<file path="src/rtl/tmr_arb_if.sv">
`default_nettype none
// =============================================================================
// Module  : tmr_arb_if
// Brief   : Request/delay/grant bundle between requesters and the shared timer.
// Revision: 1.0 - initial release
// =============================================================================
interface tmr_arb_if #(
    parameter int NUM_REQ = 4,
    parameter int CNT_W   = 32
);
    logic [NUM_REQ-1:0]       req;
    logic [NUM_REQ*CNT_W-1:0] delay;
    logic [NUM_REQ-1:0]       grant;
    logic [NUM_REQ-1:0]       done;
    logic                     busy;
    logic [2:0]               cur_id;

    modport master (
        output req, delay,
        input  grant, done, busy, cur_id
    );

    modport slave (
        input  req, delay,
        output grant, done, busy, cur_id
    );
endinterface
`default_nettype wire

</file>
<file path="src/rtl/tmr_arb.sv">
`default_nettype none
// =============================================================================
// Module  : tmr_arb
// Brief   : Round-robin arbiter sharing one down-counter among NUM_REQ delays.
// Revision: 1.0 - initial release
// =============================================================================
module tmr_arb #(
    parameter int NUM_REQ = 4,
    parameter int CNT_W   = 32
) (
    input  logic       clk,
    input  logic       reset,
    tmr_arb_if.slave   bus
);

    localparam int PTR_W = (NUM_REQ > 1) ? $clog2(NUM_REQ) : 1;
    localparam logic [NUM_REQ-1:0] c_one = NUM_REQ'(1);

    typedef enum logic [1:0] {
        ST_IDLE  = 2'd0,
        ST_COUNT = 2'd1,
        ST_DONE  = 2'd2
    } state_t;

    state_t             state_q;
    logic [PTR_W-1:0]   ptr_q;
    logic [PTR_W-1:0]   own_q;
    logic [CNT_W-1:0]   cnt_q;
    logic [NUM_REQ-1:0] grant_q;
    logic [NUM_REQ-1:0] done_q;
    logic               busy_q;
    logic [2:0]         cur_id_q;

    logic [CNT_W-1:0]   dly [NUM_REQ];
    logic [PTR_W-1:0]   arb_win;
    logic [PTR_W-1:0]   arb_pos;
    logic               arb_vld;

    for (genvar i = 0; i < NUM_REQ; i++) begin : g_slice
        assign dly[i] = bus.delay[i*CNT_W +: CNT_W];
    end

    // Scan from farthest to nearest so the nearest set request after ptr wins.
    always_comb begin
        arb_win = '0;
        arb_pos = '0;
        arb_vld = |bus.req;
        for (int k = NUM_REQ; k >= 1; k--) begin
            arb_pos = PTR_W'((int'(ptr_q) + k) % NUM_REQ);
            if (bus.req[arb_pos]) begin
                arb_win = arb_pos;
            end
        end
    end

    always_ff @(posedge clk) begin
        if (reset) begin
            state_q  <= ST_IDLE;
            ptr_q    <= PTR_W'(NUM_REQ - 1);
            own_q    <= '0;
            cnt_q    <= '0;
            grant_q  <= '0;
            done_q   <= '0;
            busy_q   <= 1'b0;
            cur_id_q <= 3'd0;
        end else begin
            case (state_q)
                ST_IDLE: begin
                    done_q <= '0;
                    if (arb_vld) begin
                        state_q  <= ST_COUNT;
                        ptr_q    <= arb_win;
                        own_q    <= arb_win;
                        cnt_q    <= dly[arb_win];
                        grant_q  <= c_one << arb_win;
                        busy_q   <= 1'b1;
                        cur_id_q <= 3'(arb_win);
                    end
                end
                ST_COUNT: begin
                    if (!bus.req[own_q]) begin
                        state_q <= ST_IDLE;
                        grant_q <= '0;
                        busy_q  <= 1'b0;
                    end else if (cnt_q == '0) begin
                        state_q <= ST_DONE;
                        done_q  <= c_one << own_q;
                    end else begin
                        cnt_q <= cnt_q - 1'b1;
                    end
                end
                ST_DONE: begin
                    state_q <= ST_IDLE;
                    done_q  <= '0;
                    grant_q <= '0;
                    busy_q  <= 1'b0;
                end
                default: begin
                    state_q <= ST_IDLE;
                    done_q  <= '0;
                    grant_q <= '0;
                    busy_q  <= 1'b0;
                end
            endcase
        end
    end

    assign bus.grant  = grant_q;
    assign bus.done   = done_q;
    assign bus.busy   = busy_q;
    assign bus.cur_id = cur_id_q;

endmodule
`default_nettype wire

</file>
<file path="src/flat_wrapper.sv">
// flat-port wrapper written by rule: the top's interface ports become plain ports
module tmr_arb_flat 
#(
    parameter int NUM_REQ = 4,
    parameter int CNT_W   = 32
)
  (clk, reset, bus_req, bus_delay, bus_grant, bus_done, bus_busy, bus_cur_id);
  tmr_arb_if #(.NUM_REQ(NUM_REQ), .CNT_W(CNT_W)) bus_i ();
  input  logic clk;
  input  logic reset;
  input wire logic [$bits(bus_i.req)-1:0] bus_req;
  input wire logic [$bits(bus_i.delay)-1:0] bus_delay;
  output wire logic [$bits(bus_i.grant)-1:0] bus_grant;
  output wire logic [$bits(bus_i.done)-1:0] bus_done;
  output wire logic [$bits(bus_i.busy)-1:0] bus_busy;
  output wire logic [$bits(bus_i.cur_id)-1:0] bus_cur_id;
  assign bus_i.req = bus_req;
  assign bus_i.delay = bus_delay;
  assign bus_grant = bus_i.grant;
  assign bus_done = bus_i.done;
  assign bus_busy = bus_i.busy;
  assign bus_cur_id = bus_i.cur_id;
  tmr_arb #(.NUM_REQ(NUM_REQ), .CNT_W(CNT_W)) u_core (.clk(clk), .reset(reset), .bus(bus_i));
endmodule
</file>
<file path="config.mk">
export PLATFORM = ihp-sg13g2
export DESIGN_NAME = tmr_arb_flat
export DESIGN_NICKNAME = d
export VERILOG_FILES = /design/src/rtl/tmr_arb_if.sv /design/src/rtl/tmr_arb.sv /design/src/flat_wrapper.sv
export SDC_FILE = /design/constraint.sdc
export NUM_CORES = 1
export LEC_CHECK = 0
export BUFFER_PORTS_ARGS = -buffer_cell sg13g2_buf_2
export CORE_MARGIN = 20
export CORE_UTILIZATION = 40
export DETAILED_ROUTE_END_ITERATION = 10
export PLACE_DENSITY = 0.68
export SYNTH_ARGS = -nofsm -noshare
export SYNTH_HDL_FRONTEND = slang
export SYNTH_SLANG_ARGS = --single-unit
export TNS_END_PERCENT = 5
</file>
<file path="constraint.sdc">
create_clock -name clk -period 1.48 [get_ports clk]
set_clock_uncertainty 0.05 [all_clocks]
set_input_delay 0.296 -clock clk [delete_from_list [all_inputs] [get_ports clk]]
set_output_delay 0.296 -clock clk [all_outputs]
set_load 0.005 [all_outputs]
</file>
==> results_dict.tcl, run 1 <==
set metrics [dict create \
    clock-sinks 47 \
    dieArea_sq_mm 0.02888 \
    slew_headroom_pct 90.69 \
    final_util_pct 57.63 \
    drive_above_1_share_pct 31.18 \
    ff2ff_setup_slack_ns 0.02 \
    p_leak_nw 485.3 \
    min_path_type "input port to flip-flop" \
    synth_top_cell_by_area "dfrbpq_1" \
    dpl.cell_count 668 \
    crit_path_start_kind "flip-flop" \
    drv_slew 0 \
    switching_share_pct 26.20 \
    maxCapViolations 0 \
    portBuffers 144 \
    ys_seq_elements 47 \
    diodes 0 \
    grt_overflow 0 \
    p_seq_share_pct 50.5 \
    cts_root_buffer "buf_4" \
    syn_area_sq_mm 0.006753 \
    finalNonFillerCells 680 \
    grt_antenna_before_repair 0 \
    power.switching_mw 1.049 \
    cp.arrival_ns 1.53 \
    place_congestion 0.6099 \
    synth_ff_type "dfrbpq_1" \
    rows 33 \
    drc 0 \
    final.setup.tns_ns 0 \
    syn2layout_area_growth_pct 37.96 \
    syn_inst 406 \
    worstMarginPinSlew_ns 0.2335 \
    slowest_delay_ns 0.22 \
    cts_tree "built" \
    rsz0062_at_grt "true" \
    p_comb_share_pct 36.4 \
    wl_per_cell_um 27.55 \
    pwr-share-clk_pct 13.1 \
    finalCritPeriodShare_pct 98.71 \
    core_area_sq_mm 0.01617 \
    fin_nets 815 \
    initial_utilization_pct 41.77 \
    first_iter_violations 239 \
    grt_pass1_wl_um 28120 \
    cp-end-kind "flip-flop" \
    synthTopCellsByArea "dfrbpq_1 (34%), mux4_1 (19%), o21ai_1 (5.6%), nand2_1 (3.5%), nand3_1 (3.4%)" \
    netlist-cell-type-count 38 \
    status "complete, no violations" \
    setup_violations 0 \
    yosysMostFrequentCell "dfrbpq_1" \
    path_clk_slew_ns 0.05 \
    critPathTopFamily "simple AND/OR/NAND/NOR gates" \
    clockBufferDepth 2 \
    grtUsageTotal_pct 8.655 \
    grt_start_max_net_pins 9 \
    worstSetupPathType "flip-flop to flip-flop" \
    worstPathCellList "nor3_2 -> nand4_1 -> nor3_2 -> buf_2 -> nand3_1 -> buf_2 -> mux2_1 -> and2_1" \
    htreeDepth 3 \
    hold_viol 0 \
    critPathSlowestCell "dfrbpq_1" \
    die_height_um 169.9 \
    p_int_mw 2.956 \
    min_period_ns 1.461 \
    avgSynthCellArea_sq_um 16.63 \
    drv_fanout 0 \
    cts_buffers 9 \
    grt_pass1_vias 4171 \
    p_total_mw 4.006 \
    vias_per_cell 5.857 \
    vias 3983 \
    chipWidth_um 169.9 \
    totalWireLength_um 18740 \
    yosysWarningCount 1 \
    dp_hpwl_um 15810 \
    first_pass_iters 4 \
    cp.required_ns 1.55 \
    whs_ns 0.1986 \
    path_max_fanout 5 \
    tap_cells 0 \
    ys_seq_area_share_pct 34.10 \
    synthTopCellsByCount "dfrbpq_1 (47), o21ai_1 (42), mux4_1 (33), nand2_1 (33), nor2_1 (31)" \
    ant_nets 0 \
    vdd_drop_max_uv 3901 \
    cts_hold_buf 0 \
    synth_top_area_share_pct 34.10 \
    power.density_mw_per_mm2 430.0 \
    clk_latency_ns 0.24 \
    io_pins 146 \
    max_freq_mhz 684.5 \
    worst-path-buf-inv 2 \
]
## timing repair
| action | 4_1_cts | 5_1_grt |
|---|---|---|
| resized for setup | 4 | 13 |
| setup buffers | 1 | 1 |
| endpoints found under the setup margin | 15 | 30 |
| pin swaps | 3 | 5 |
## final cells by class
cell class / instances / area, sq um
Clock inverter: 1 / 5.443
Clock buffer: 9 / 130.6
Timing Repair Buffer: 254 / 2473
Inverter: 11 / 59.88
Sequential cell: 47 / 2306
Tie cell: 48 / 348.4
Fill cell: 895 / 6849
Multi-Input combinational cell: 310 / 3993
## registers in the layout, summed over array words and instances, names as in the netlist
signal / cells
u_core.ptr_q: 2
u_core.own_q: 2
u_core.bus.busy: 1
u_core.bus.done: 4
u_core.state_q: 2
u_core.bus.grant: 4
u_core.cnt_q: 32
## power groups by stage
| stage | clock [mW] | combinational (mW) | sequential (mW) |
|---|---|---|---|
| floorplan | 0 | 0.901 | 2.02 |
| global placement | 0 | 1.38 | 2.03 |
| detailed placement | 0 | 1.41 | 2.04 |
| CTS | 0.538 | 1.42 | 2.02 |
| global route | 0.584 | 1.57 | 2.03 |
| finish | 0.523 | 1.46 | 2.02 |
## placed cells by master (no fill, tap or decap), types with 12 or more instances in the layout
cell type,n
buf_2,163
buf_1,72
tiehi,47
dfrbpq_1,45
o21ai_1,42
mux4_1,33
nor2_1,31
nand2_1,31
nand3_1,25
a21oi_1,23
nor2b_1,17
buf_4,16
and2_1,13
inv_1,12
## per-layer routing
metal   up-vias  routed length (um)  global-route usage [%]
Metal1     2081                   -                       -
Metal2     1827                9142                   19.88
Metal3       73                9130                   15.16
Metal4        2                 428                 0.09571
Metal5        -                  34                       0
## stage by stage
stage / worst slack (ns) / cell area [sq um]
after floorplan: -0.01554 / 7092
after global placement: -0.1052 / 9061
after detailed placement: -0.1371 / 9061
after CTS: 0.003316 / 9230
after global routing: -0.08246 / 9317
final: 0.01906 / 9317
## kinds of logic after synthesis
kind of cell / Yosys count / share of synthesized area, %
other cells: 2 / 0.2149
buf+inv: 47 / 7.308
mux: 37 / 19.69
compound gates: 91 / 13.72
flops: 47 / 34.10
simple gates: 182 / 24.96
## final timing paths
path	endpoint	cells past startpoint	start
max reg2reg	u_core.bus.done[2]	8	u_core.cnt_q[1]
min reg2reg	u_core.bus.grant[3]	2	u_core.bus.grant[3]
max	u_core.bus.done[2]	8	u_core.cnt_q[1]
min	u_core.cnt_q[25]	2	reset
No activity file was read; power rests on OpenSTA's default activity.
==> inputs of run 2 (changes only) <==
--- a/config.mk
+++ b/config.mk
@@ -6,6 +6,7 @@
 export NUM_CORES = 1
 export LEC_CHECK = 0
 export BUFFER_PORTS_ARGS = -buffer_cell sg13g2_buf_2
+export CORE_ASPECT_RATIO = 2
 export CORE_MARGIN = 20
 export CORE_UTILIZATION = 40
 export DETAILED_ROUTE_END_ITERATION = 10
==> run 2 against run 1 <==
  * Wire length increased by 1.9%
  * Total power up 5.7%
  * Register-to-register slack about the same
==> results_dict.tcl, run 2 (synthesis results as in run 1) <==
set metrics [dict create \
    cts_tree "built" \
    place_congestion 0.6206 \
    dp_hpwl_um 16010 \
    register_area_sq_mm 0.002308 \
    path_max_fanout 6 \
    setup_violations 0 \
    rows 47 \
    worstMarginPinSlew_ns 0.2776 \
    ant_nets 0 \
    dieArea_sq_mm 0.02951 \
    grt_start_max_net_pins 9 \
    layout_common_cells "buf_2 (161), buf_1 (68), tiehi (47), dfrbpq_1 (44), o21ai_1 (42)" \
    grt_overflow 0 \
    drc 0 \
    critPathSlowestCell "nor3_2" \
    final_cell_area_sq_mm 0.009293 \
    vias 4015 \
    clk_latency_ns 0.18 \
    totalWireLength_um 19090 \
    drive_above_1_share_pct 31.26 \
    final_util_pct 57.06 \
    post_dp_cell_area_sq_mm 0.008947 \
    syn2layout_area_growth_pct 37.61 \
    cts_root_buffer "buf_8" \
    portBuffers 144 \
    p_leak_nw 497.5 \
    first_pass_iters 4 \
    crit_path_start_kind "flip-flop" \
    final_common_cell "buf_2" \
    clockBufferDepth 2 \
    cp-end-kind "flip-flop" \
    rsz0062_at_grt "true" \
    wl_per_cell_um 28.28 \
    largest-register "u_core.cnt_q" \
    cp.required_ns 1.49 \
    min_path_type "flip-flop to flip-flop" \
    cts_hold_buf 0 \
    grt_antenna_before_repair 0 \
    drv_slew 0 \
    multiInputGateArea_sq_mm 0.003984 \
    p_total_mw 4.233 \
    drv_fanout 0 \
    hold_viol 0 \
    core_area_sq_mm 0.01629 \
    r2r_cells 8 \
    grt_pass1_wl_um 28520 \
    worstSetupPathType "flip-flop to flip-flop" \
    grtUsageTotal_pct 8.800 \
    tap_cells 0 \
    max_freq_mhz 679.4 \
    initial_utilization_pct 41.46 \
    largest_reg_flops 32 \
    min_period_ns 1.472 \
    final.setup.tns_ns 0 \
    vias_per_cell 5.948 \
    htreeDepth 3 \
    fillers 907 \
    fin_nets 810 \
    worstPathCellList "nor3_2 -> nand4_1 -> nor3_2 -> buf_2 -> nand3_1 -> buf_2 -> mux2_1 -> and2_1" \
    cts_buffers 9 \
    clock-sinks 47 \
    io_pins 146 \
    diodes 0 \
    slew_headroom_pct 88.93 \
    first_iter_violations 337 \
    cp.arrival_ns 1.48 \
    grt_pass1_vias 4018 \
    holdPathStages 2 \
    maxCapViolations 0 \
    status "complete, no violations" \
    chipWidth_um 131.9 \
    die_height_um 223.8 \
    power.density_mw_per_mm2 455.4 \
    slowest_delay_ns 0.21 \
    path_clk_slew_ns 0.03 \
    finalCritPeriodShare_pct 99.45 \
    vdd_drop_max_uv 3612 \
]
[run 2: report_power, final]
part	total, mW	internal, mW	switching (mW)
Sequential	2.03	1.94	0.0840
Clock	0.775	0.449	0.326
Combinational	1.43	0.770	0.662
[run 2: worst paths after layout]
path	from	end	slack, ns
worst max-delay path	u_core.cnt_q[4]	u_core.bus.done[3]	0.008
worst min-delay path	u_core.bus.grant[2]	u_core.bus.grant[2]	0.24
worst max register to register	u_core.cnt_q[4]	u_core.bus.done[3]	0.008
worst min register to register	u_core.bus.grant[2]	u_core.bus.grant[2]	0.24
[run 2: worst max-delay path, delay by kind of cell, from the launching register on]
kind,cells,cell delay (ns)
buf+inv,2,0.28
mux,1,0.14
simple gates,5,0.68
flops,1,0.20
[run 2: cell type report]
type	instances	share of cell area [%]
multi-input cells	310	42.87
clock inverters	1	0.05857
repair buffers	249	25.56
inverters	11	0.6443
tie cells	48	3.749
flip-flops and latches	47	24.83
clock buffers	9	2.284
[run 2: layer usage]
metal,share of wire [%],GRT usage [%],routed length (um),vias up
Metal5,0.037,0,7,-
Metal4,5.4,0.5952,1025,3
Metal3,40,12.30,7666,153
Metal2,54,23.76,10390,1780
Metal1,-,-,-,2079
[run 2: metrics by stage]
| step | hold slack (ns) | cells | setup WS, ns |
|---|---|---|---|
| after floorplan | 0.2163 | 452 | -0.01554 |
| after global placement | 0.2270 | 658 | -0.06287 |
| after CTS | 0.2438 | 668 | 0.02593 |
| after detailed placement | 0.2328 | 658 | -0.1154 |
| after global routing | 0.2624 | 675 | -0.08735 |
| final | 0.2378 | 675 | 0.008166 |
[run 2: what timing repair did]
action,in CTS,in global routing
endpoints found under the setup margin,13,35
pin swaps,0,14
setup buffers,0,7
cloned,0,0
gates resized for setup,2,14
